## config.mk

```make
export PLATFORM = ihp-sg13g2
export DESIGN_NAME = mux_8_32
export DESIGN_NICKNAME = d
export VERILOG_FILES = /design/src/rtl/pcie_phy_pkg.sv /design/src/rtl/mux_8_32.sv
export SDC_FILE = /design/constraint.sdc
export NUM_CORES = 1
export LEC_CHECK = 0
export BUFFER_PORTS_ARGS = -buffer_cell sg13g2_buf_4
export CAP_MARGIN = 20
export CORE_MARGIN = 20
export CORE_UTILIZATION = 49
export CTS_BUF_LIST = sg13g2_buf_16
export DETAILED_ROUTE_END_ITERATION = 16
export GPL_TIMING_DRIVEN = 0
export PLACE_DENSITY = 0.77
export SLEW_MARGIN = 10
export SYNTH_ARGS = -nofsm -noshare
export SYNTH_HDL_FRONTEND = slang
export SYNTH_SLANG_ARGS = --single-unit
```

## constraint.sdc

```tcl
create_clock -name clk_4f -period 1 [get_ports clk_4f]
set_clock_uncertainty 0.2 [all_clocks]
set_input_delay 0.1 -clock clk_4f [delete_from_list [all_inputs] [get_ports clk_4f]]
set_output_delay 0.1 -clock clk_4f [all_outputs]
set_load 0.005 [all_outputs]
```

## src/rtl/pcie_phy_pkg.sv

```systemverilog
// Shared constants and types for the byte-lane PHY blocks.
package pcie_phy_pkg;

  localparam int BYTE_W   = 8;
  localparam int NBYTES   = 4;
  localparam int LAST_IDX = NBYTES - 1;

  typedef logic [1:0] byte_idx_t;

endpackage

```

## src/rtl/mux_8_32.sv

```systemverilog
// Byte-to-word packer: assembles bytes MSB-first into a word with a one-cycle valid strobe
// and an sof input that realigns the lane by discarding any partial word.
module mux_8_32
  import pcie_phy_pkg::*;
(
  input  logic                     clk_4f,
  input  logic                     reset,
  input  logic [BYTE_W-1:0]        data_in,
  input  logic                     valid_in,
  input  logic                     sof_in,
  output logic [BYTE_W*NBYTES-1:0] data_out,
  output logic                     valid_out,
  output byte_idx_t                byte_idx,
  output logic                     align_err
);

  localparam int SHIFT_W = BYTE_W * (NBYTES - 1);
  localparam int WORD_W  = BYTE_W * NBYTES;

  byte_idx_t          idx_q, idx_d;
  logic [SHIFT_W-1:0] shift_q, shift_d;
  logic [WORD_W-1:0]  word_d;
  logic               valid_d;
  logic               align_d;

  // The byte index is the state; only accepted bytes move it.
  always_comb begin
    idx_d   = idx_q;
    shift_d = shift_q;
    word_d  = data_out;
    valid_d = 1'b0;
    align_d = 1'b0;
    if (valid_in) begin
      if (sof_in && (idx_q != byte_idx_t'(0))) begin
        shift_d = {{(SHIFT_W-BYTE_W){1'b0}}, data_in};
        idx_d   = byte_idx_t'(1);
        align_d = 1'b1;
      end else if (idx_q == byte_idx_t'(LAST_IDX)) begin
        word_d  = {shift_q, data_in};
        valid_d = 1'b1;
        idx_d   = byte_idx_t'(0);
        shift_d = '0;
      end else begin
        shift_d = {shift_q[SHIFT_W-BYTE_W-1:0], data_in};
        idx_d   = byte_idx_t'(idx_q + byte_idx_t'(1));
      end
    end
  end

  always_ff @(posedge clk_4f or negedge reset) begin
    if (!reset) begin
      idx_q     <= byte_idx_t'(0);
      shift_q   <= '0;
      data_out  <= '0;
      valid_out <= 1'b0;
      align_err <= 1'b0;
    end else begin
      idx_q     <= idx_d;
      shift_q   <= shift_d;
      data_out  <= word_d;
      valid_out <= valid_d;
      align_err <= align_d;
    end
  end

  assign byte_idx = idx_q;

endmodule
```

==> results of run 1 <==
Yosys cell counts:
cell type | n | share of area, %
buf_8 | 1 | 0.52
a21oi_1 | 1 | 0.20
nor2_1 | 2 | 0.32
mux2_2 | 3 | 1.3
nand2b_1 | 24 | 4.8
inv_1 | 1 | 0.12
nor2b_1 | 1 | 0.20
or2_2 | 1 | 0.24
buf_1 | 6 | 0.97
buf_2 | 2 | 0.40
a21o_1 | 1 | 0.28
dfrbpq_1 | 60 | 65
mux2_1 | 29 | 12
o21ai_1 | 25 | 5.0
and3_1 | 2 | 0.56
and2_1 | 2 | 0.40
buf_16 | 3 | 3.0
a22oi_1 | 1 | 0.24
buf_4 | 1 | 0.32
nand2_1 | 24 | 3.9
nor2b_2 | 1 | 0.28
area by class of cell:
cell class / instances / area, sq um / share of cell area [%]
buffer: 12 / 240 / 3.63
clock buffer: 17 / 771 / 11.7
clock inverter: 15 / 81.6 / 1.24
inverter: 1 / 5.44 / 0.0826
multi-input combinational: 117 / 1330 / 20.2
sequential: 60 / 2940 / 44.6
timing repair buffer: 86 / 1220 / 18.5
what timing repair did:
item	4_1_cts	5_1_grt
hold buffers	10	0
pin swaps	0	5
endpoints found under the hold margin	18	0
resized for setup	18	6
setup buffers	7	4
endpoints found under the setup margin	58	58
layout by cell type, fill, tap and decap left out, types with 3 or more instances in the layout:
cell type and n:
buf_8 4, mux2_2 3, buf_2 6, buf_1 23
nand2_1 24, buf_16 23, dfrbpq_1 58, buf_4 49
o21ai_1 25, nand2b_1 24, inv_1 16, dlygate4sd3_1 10
mux2_1 29
worst max-delay path by stage:
| stage | slack (ps) | end | start |
|---|---|---|---|
| after floorplan | -90 | data_out[23] | byte_idx[0] |
| after global placement | -130 | data_out[25] | byte_idx[0] |
| after detailed placement | -490 | data_out[0] | valid_in |
| after CTS | -160 | data_out[30] | byte_idx[0] |
| after global routing | -200 | shift_q[13] | byte_idx[0] |
| final | -160 | shift_q[13] | byte_idx[0] |
logic make-up (layout without fill, tap and decap cells):
| family | Yosys count | in the layout | synth area share [%] |
|---|---|---|---|
| and+or+nand+nor | 57 | 57 | 10.7 |
| DFF | 60 | 60 | 65.2 |
| buffers and inverters | 14 | 131 | 5.35 |
| muxes | 32 | 32 | 13.0 |
| AOI/OAI and AO/OA | 28 | 28 | 5.75 |
tightest hold or removal path, stage by stage:
cell	delay, ps
buf_4	60
nor2b_2	50
buf_2	90
a21oi_1	60
sequential cells by signal, indices dropped and copies added (netlist names):
register / cells
byte_idx: 2
data_out: 32
valid_out: 1
align_err: 1
shift_q: 24
stage by stage:
step / cell area (sq um) / hold WS [ps]
3_3_place_gp: 5190 / 68.4
6_report: 6590 / -9.68
5_1_grt: 6590 / 14.2
2_1_floorplan: 4520 / -9.53
3_5_place_dp: 5320 / 71.8
4_1_cts: 6540 / 0.390
layer usage:
| metal | track usage [%] | wire, um | vias up | share of wire [%] |
|---|---|---|---|---|
| Metal5 | 0 | 0 | - | 0 |
| Metal4 | 0.311 | 228 | 0 | 2.7 |
| Metal3 | 9.96 | 3550 | 33 | 42 |
| Metal2 | 17.3 | 4600 | 779 | 55 |
| Metal1 | - | - | 911 | - |
where the power goes:
part | switching (W) | internal (W) | total, W
combinational | 0.000388 | 0.000909 | 0.00130
clock | 0.000916 | 0.00249 | 0.00341
sequential | 0.000236 | 0.00410 | 0.00433
total | 0.00154 | 0.00750 | 0.00904
==> results.toml, run 1 <==
[status]
status = "finished, violations left"
violations = "negative hold slack, max-fanout violations, negative setup slack"

[sta]
period_needed_ps = 1160
setup_viol = 42
drv_slew = 0
fin_ws_ps = -159
fin_crit_sh_pct = 116
hold_viol = 1
slew_headroom_pct = 91.0
fin_setup_tns_ps = -5350
fmax_mhz = 863
drv_fanout = 1
worst_slew_pin_slew_ps = 226
hold_slack_ps = -9.68
rsz0062_at_grt = "true"

[placed_design]
post-place-cells = 256
gp_congestion = 0.509
dp_slack_ps = -491
port-buffer-count = 46
dp_hpwl_um = 5700

[route]
wl_um = 8380
routedWlPerCell_um = 27.2
drt_first_pass_iters = 4
postRouteAntennaNets = 0
drt_drc_violations_left = 0
vias = 1723
drt_iter0_drc = 84
detail_route.vias_per_cell = 5.59

[pwr]
power.density_mw_per_mm2 = 1370
vdd_drop_max_mv = 12.2
leakage_nw = 206
p_total_w = 0.00904

[worst_setup_path]
reg2reg_from = "byte_idx[0]"
cpMostUsedCell = "buf_4"
critical_path_class = "flop to flop"
cp.arrival_ps = 1040
end_kind = "flop"
crit_chain = "buf_2 > or2_2 > and2_1 > buf_4 > buf_4 > buf_8 > o21ai_1"
r2r-end = "shift_q[13]"
cp_top_family = "buffers and inverters"
r2r_slack_ps = -160
cp-start-kind = "flop"
cp.depth = 7
cp_slowest_cell = "dfrbpq_2"
critPathMaxStageDelay_ps = 180
path_buf_inv = 4
reg2reg_depth = 7
required_ps = 880
crit_fanout = 8

[synthesis]
ys_seq_area_share_pct = 65.2
yosys_register_bits = 60
yosys_warnings = 1
syn_nets = 203
syn-cell-area_sq_mm = 0.00451
syn_avg_cell_area_sq_um = 23.6
synth_cells = 191
synth_cell_types = 21

[final_layout]
final_util_pct = 76.1
drive_gt1_share_pct = 29.2
n_antenna_cell = 0
nets = 307
final_cells = 308
n_fill_cell = 326
syn2layout_area_growth_pct = 46.2

[floorplanning]
io_pins = 48
coreArea_sq_mm = 0.00867
dieWidth_um = 136
dieArea_sq_mm = 0.0185
tap-cell-count = 0
start_util_pct = 52.0
fp.dieH_um = 136
rows = 24

[global_route]
track_usage_pct = 6.66
grt_overflow = 0
antenna_found_initial = 0
grt_pass1_wl_um = 12800
grt_max_degree = 17
grt_pass1_vias = 1849

[hold_path]
min_path_type = "primary input to flop"
whs_endpoint = "byte_idx[0]"
whs_path_depth = 4
min_from = "sof_in"

[clocking]
cts_inserted_buffers = 17
tritoncts = "built"
cts_root_buf = "buf_16"
cts_sinks = 60
clockBufferDepth = 2
clkTransAtPathRegs_ps = 20
htreeDepth = 4
clock_latency_ps = 210

[run]
cap_violations = 0
No activity file was read; power rests on OpenSTA's default activity.
==> run 2, diff against run 1 <==
--- a/config.mk
+++ b/config.mk
@@ -7,6 +7,7 @@
 export LEC_CHECK = 0
 export BUFFER_PORTS_ARGS = -buffer_cell sg13g2_buf_4
 export CAP_MARGIN = 20
+export CORE_ASPECT_RATIO = 0.75
 export CORE_MARGIN = 20
 export CORE_UTILIZATION = 49
 export CTS_BUF_LIST = sg13g2_buf_16
==> run 2 against run 1 <==
  * The run ends with max-fanout violations, negative setup slack unresolved
  * Clock power is essentially flat
  * Combinational power rose by 5%
  * Via count up 1.8%
==> results.toml, run 2 (synthesis results as in run 1) <==
[worst_setup_path]
worstSetupStartpoint = "byte_idx[0]"
r2r_slack_ps = -160
critical_path_class = "flop to flop"
cp-endpoint = "shift_q[19]"
reg2reg_from = "byte_idx[0]"
r2r-end = "shift_q[19]"
reg2reg_depth = 7
end_kind = "flop"
cp.arrival_ps = 1030
required_ps = 870
crit_fanout = 8
cp-start-kind = "flop"

[route]
drt_drc_violations_left = 0
drt-metal2-wl_um = 4640
vias = 1754
drt_iter0_drc = 59
maxUsedRoutingLayer = "Metal4"
dr_wl_metal3_um = 3930
routedWlPerCell_um = 27.8
detail_route.vias_per_cell = 5.62
drt_first_pass_iters = 5
wl_um = 8670
route.metal4.wl_um = 95
postRouteAntennaNets = 0

[final_layout]
final_cells = 312
nets = 311
largest-register = "data_out"
stdcell_area_sq_mm = 0.00673
drive_gt1_share_pct = 30.4
largest_register_ffs = 32
syn2layout_area_growth_pct = 49.3
mostFrequentLayoutCell = "dfrbpq_1"
final_cell_mix = "dfrbpq_1, buf_4, mux2_1"
n_antenna_cell = 0

[sta]
slew_headroom_pct = 90.1
fmax_mhz = 863
setup_viol = 49
fin_crit_sh_pct = 116
worst_slew_pin_slew_ps = 247
drv_slew = 0
period_needed_ps = 1160
drv_fanout = 1
fin_ws_ps = -158
rsz0062_at_grt = "true"
hold_viol = 0

[pwr]
p_total_w = 0.00912
leakage_nw = 208
power.density_mw_per_mm2 = 1360
vdd_drop_max_mv = 16.2

[hold_path]
whs_path_depth = 4
min_path_type = "primary input to flop"

[status]
violations = "max-fanout violations, negative setup slack"
status = "finished, violations left"

[placed_design]
dp_hpwl_um = 5860
placed_cell_area_sq_mm = 0.00533
gp_congestion = 0.510
post-place-cells = 257
port-buffer-count = 46

[floorplanning]
dieArea_sq_mm = 0.0186
io_pins = 48
fp.dieH_um = 123
dieWidth_um = 151
start_util_pct = 51.4
tap-cell-count = 0
coreArea_sq_mm = 0.00876
rows = 21

[clocking]
tritoncts = "built"
cts_sinks = 60
clkTransAtPathRegs_ps = 20
htreeDepth = 4
clock_latency_ps = 210
cts_root_buf = "buf_16"
clockBufferDepth = 2
cts_inserted_buffers = 17

[global_route]
antenna_found_initial = 0
track_usage_pct = 6.81
grt_pass1_vias = 1944
grt_max_degree = 17
grt_overflow = 0
grt_pass1_wl_um = 13800

[run]
cap_violations = 0
[run 2: changes by cell type in the layout (fill, tap and decap cells not counted), sizes merged]
cell  change
buf       +4
[run 2: where the power goes]
part	internal [W]	switching [W]
clock network	0.00249	0.000927
registers	0.00410	0.000241
logic	0.000959	0.000404
total	0.00755	0.00157
[run 2: what timing repair did]
action / CTS / global route
endpoints found under the hold margin: 18 / 0
resized for setup: 27 / 8
setup endpoints to repair: 59 / 60
pin swaps: 11 / 6
hold buffers: 10 / 0
setup buffers: 13 / 5
[run 2: how the worst min path moves through the flow]
stage | startpoint | to | slack (ps)
after floorplan | sof_in | align_err | -10
after detailed placement | sof_in | align_err | 70
after CTS | sof_in | byte_idx[0] | 2
final | sof_in | byte_idx[0] | 30
after global routing | sof_in | byte_idx[0] | 30
after global placement | sof_in | align_err | 70
[run 2: stage by stage]
stage               TNS (ps)  util [%]  setup slack, ps  hold WS [ps]
floorplan              -2790         -            -92.0         -9.53
global placement       -4910      59.2             -143          70.4
detailed placement    -20600      60.8             -448          72.6
CTS                    -5060      76.0             -151          1.77
global route           -8280      76.8             -208          25.7
finish                 -6470      76.8             -158          27.6
[run 2: final cells by class]
class                           instances  area [sq um]
Clock buffer                           17           771
Timing Repair Buffer                   91          1360
Inverter                                1          5.44
Fill cell                             317          2030
Sequential cell                        60          2940
Multi-Input combinational cell        117          1330
Buffer                                 11           234
Clock inverter                         15          81.6
[run 2: worst max-delay path, stage by stage, from the launching register on]
cell and delay (ps):
dfrbpq_2 180, buf_2 80, buf_1 70, or2_2 130, and2_2 110, buf_8 90
buf_16 80, o21ai_1 90
[run 2: layer usage]
| metal | GRT usage (%) | vias to the layer above |
|---|---|---|
| Metal5 | 0 | - |
| Metal1 | - | 925 |
| Metal4 | 0 | 0 |
| Metal2 | 16.6 | 805 |
| Metal3 | 11.1 | 24 |
==> run 3, diff against run 2 <==
--- a/config.mk
+++ b/config.mk
@@ -8,12 +8,12 @@
 export BUFFER_PORTS_ARGS = -buffer_cell sg13g2_buf_4
 export CAP_MARGIN = 20
 export CORE_ASPECT_RATIO = 0.75
-export CORE_MARGIN = 20
-export CORE_UTILIZATION = 49
-export CTS_BUF_LIST = sg13g2_buf_16
+export CORE_MARGIN = 30
+export CORE_UTILIZATION = 51
+export CTS_BUF_LIST = sg13g2_buf_8
 export DETAILED_ROUTE_END_ITERATION = 16
 export GPL_TIMING_DRIVEN = 0
-export PLACE_DENSITY = 0.77
+export PLACE_DENSITY = 0.79
 export SLEW_MARGIN = 10
 export SYNTH_ARGS = -nofsm -noshare
 export SYNTH_HDL_FRONTEND = slang
==> run 3 against run 2 <==
  * The run still ends with max-fanout violations, negative setup slack unresolved
  * Via count increased by 3.2%
  * Clock power decreased by 42%
  * Count of clock-buffer cells in the layout unchanged
  * Register-to-register slack got worse by 50 ps
  * Sequential share of layout area increased by 3.1 points
  * Global-route usage decreased by 1.6 points
  * Largest power group unchanged
  * Maximum frequency decreased by 4.5%
==> results.toml, run 3 (synthesis results as in run 1) <==
[clocking]
cts_inserted_buffers = 17
cts_sinks = 60
tritoncts = "built"
cts_root_buf = "buf_8"
clock_latency_ps = 220
clockBufferDepth = 2
htreeDepth = 4
clkTransAtPathRegs_ps = 30

[floorplanning]
tap-cell-count = 0
start_util_pct = 52.6
io_pins = 48
dieArea_sq_mm = 0.0238
coreArea_sq_mm = 0.00857
dieWidth_um = 169
rows = 21
fp.dieH_um = 141

[worst_setup_path]
reg2reg_depth = 7
reg2reg_from = "byte_idx[0]"
crit_chain = "buf_1 > buf_1 > or2_2 > and2_2 > buf_8 > buf_16 > o21ai_1"
cp.arrival_ps = 1080
cp_slowest_cell = "dfrbpq_2"
cpMostUsedCell = "buf_1"
worstSetupStartpoint = "byte_idx[0]"
cp-endpoint = "shift_q[15]"
critPathMaxStageDelay_ps = 200
critical_path_class = "flop to flop"
crit_fanout = 8
r2r_slack_ps = -210
r2r-end = "shift_q[15]"
cp-start-kind = "flop"
end_kind = "flop"
required_ps = 870

[sta]
fmax_mhz = 825
drv_fanout = 1
period_needed_ps = 1210
rsz0062_at_grt = "true"
hold_viol = 0
slew_headroom_pct = 90.2
fin_ws_ps = -212
hold_slack_ps = 18.9
drv_slew = 0
worst_slew_pin_slew_ps = 246
fin_crit_sh_pct = 121
setup_viol = 49

[pwr]
clockPowerShare_pct = 25.8
netSwitchingPower_w = 0.00139
power.density_mw_per_mm2 = 1220
p_sw_share_pct = 18.0
p_seq_share_pct = 56.4
leakage_nw = 203
pwr-share-comb_pct = 17.8
vdd_drop_max_mv = 12.2
p_int_w = 0.00631

[placed_design]
gp_congestion = 0.506
port-buffer-count = 46
dp_hpwl_um = 6450

[route]
drt_iter0_drc = 131
routedWlPerCell_um = 30.2
postRouteAntennaNets = 0
detail_route.vias_per_cell = 5.86
drt_first_pass_iters = 4
wl_um = 9350
drt_drc_violations_left = 0
vias = 1810

[final_layout]
largest-register = "data_out"
syn2layout_area_growth_pct = 39.4
n_antenna_cell = 0
final_util_pct = 73.3
nets = 308
mostFrequentLayoutCell = "dfrbpq_1"
largest_register_ffs = 32
drive_gt1_share_pct = 28.2
final_cell_mix = "dfrbpq_1, buf_4, mux2_1"

[status]
status = "finished, violations left"
violations = "max-fanout violations, negative setup slack"

[global_route]
antenna_found_initial = 0
grt_max_degree = 17
grt_pass1_wl_um = 13500
track_usage_pct = 5.23
grt_overflow = 0
grt_pass1_vias = 1861

[hold_path]
min_path_type = "primary input to flop"

[run]
cap_violations = 0
run 3: layer usage:
| metal | vias up | global-route usage [%] | routed length [um] |
|---|---|---|---|
| Metal1 | 918 | - | - |
| Metal2 | 843 | 12.4 | 4790 |
| Metal3 | 49 | 8.90 | 4260 |
| Metal4 | 0 | 0.0191 | 297 |
| Metal5 | - | 0 | 0 |
run 3: area by class of cell:
type / count / area (sq um)
Buffer: 11 / 234
Sequential cell: 60 / 2940
Clock inverter: 15 / 81.6
Clock buffer: 17 / 401
Timing Repair Buffer: 88 / 1290
Fill cell: 364 / 2290
Inverter: 1 / 5.44
Multi-Input combinational cell: 117 / 1330
run 3: metrics by stage:
step / total power [W] / std cells / TNS (ps) / instance area [sq um] / worst slack, ps
floorplan: 0.00476 / 191 / -2790 / 4520 / -92.0
global placement: 0.00556 / 237 / -4960 / 5190 / -144
detailed placement: 0.00562 / 257 / -18430 / 5330 / -445
CTS: 0.00772 / 305 / -5280 / 6200 / -152
global route: 0.00798 / 309 / -8310 / 6290 / -232
finish: 0.00770 / 309 / -7250 / 6290 / -212
run 3: power groups by stage:
stage | combinational (W) | sequential, W | clock [W]
final | 0.00137 | 0.00434 | 0.00199
after global routing | 0.00149 | 0.00438 | 0.00211
after CTS | 0.00137 | 0.00434 | 0.00201
after detailed placement | 0.00126 | 0.00436 | 0
after global placement | 0.00122 | 0.00435 | 0
after floorplan | 0.000452 | 0.00430 | 0
run 3: how the worst min path moves through the flow:
stage	startpoint	cells after the start	slack (ps)	end
floorplan	sof_in	1	-10	align_err
global placement	sof_in	2	70	align_err
detailed placement	sof_in	2	70	align_err
CTS	sof_in	2	-160	align_err
global route	sof_in	4	30	byte_idx[0]
finish	sof_in	4	20	byte_idx[0]
run 3: critical path: cells and delay by family, from the launching register on:
kind | cells | cell delay [ps]
compound gates | 1 | 110
buf+inv | 4 | 300
flops | 1 | 200
simple gates | 2 | 250
run 3: what timing repair did:
item / CTS / global route
setup buffers: 9 / 4
hold buffers: 9 / 1
pin swaps: 12 / 5
resized for setup: 21 / 4
setup endpoints to repair: 51 / 57
hold endpoints to repair: 19 / 2
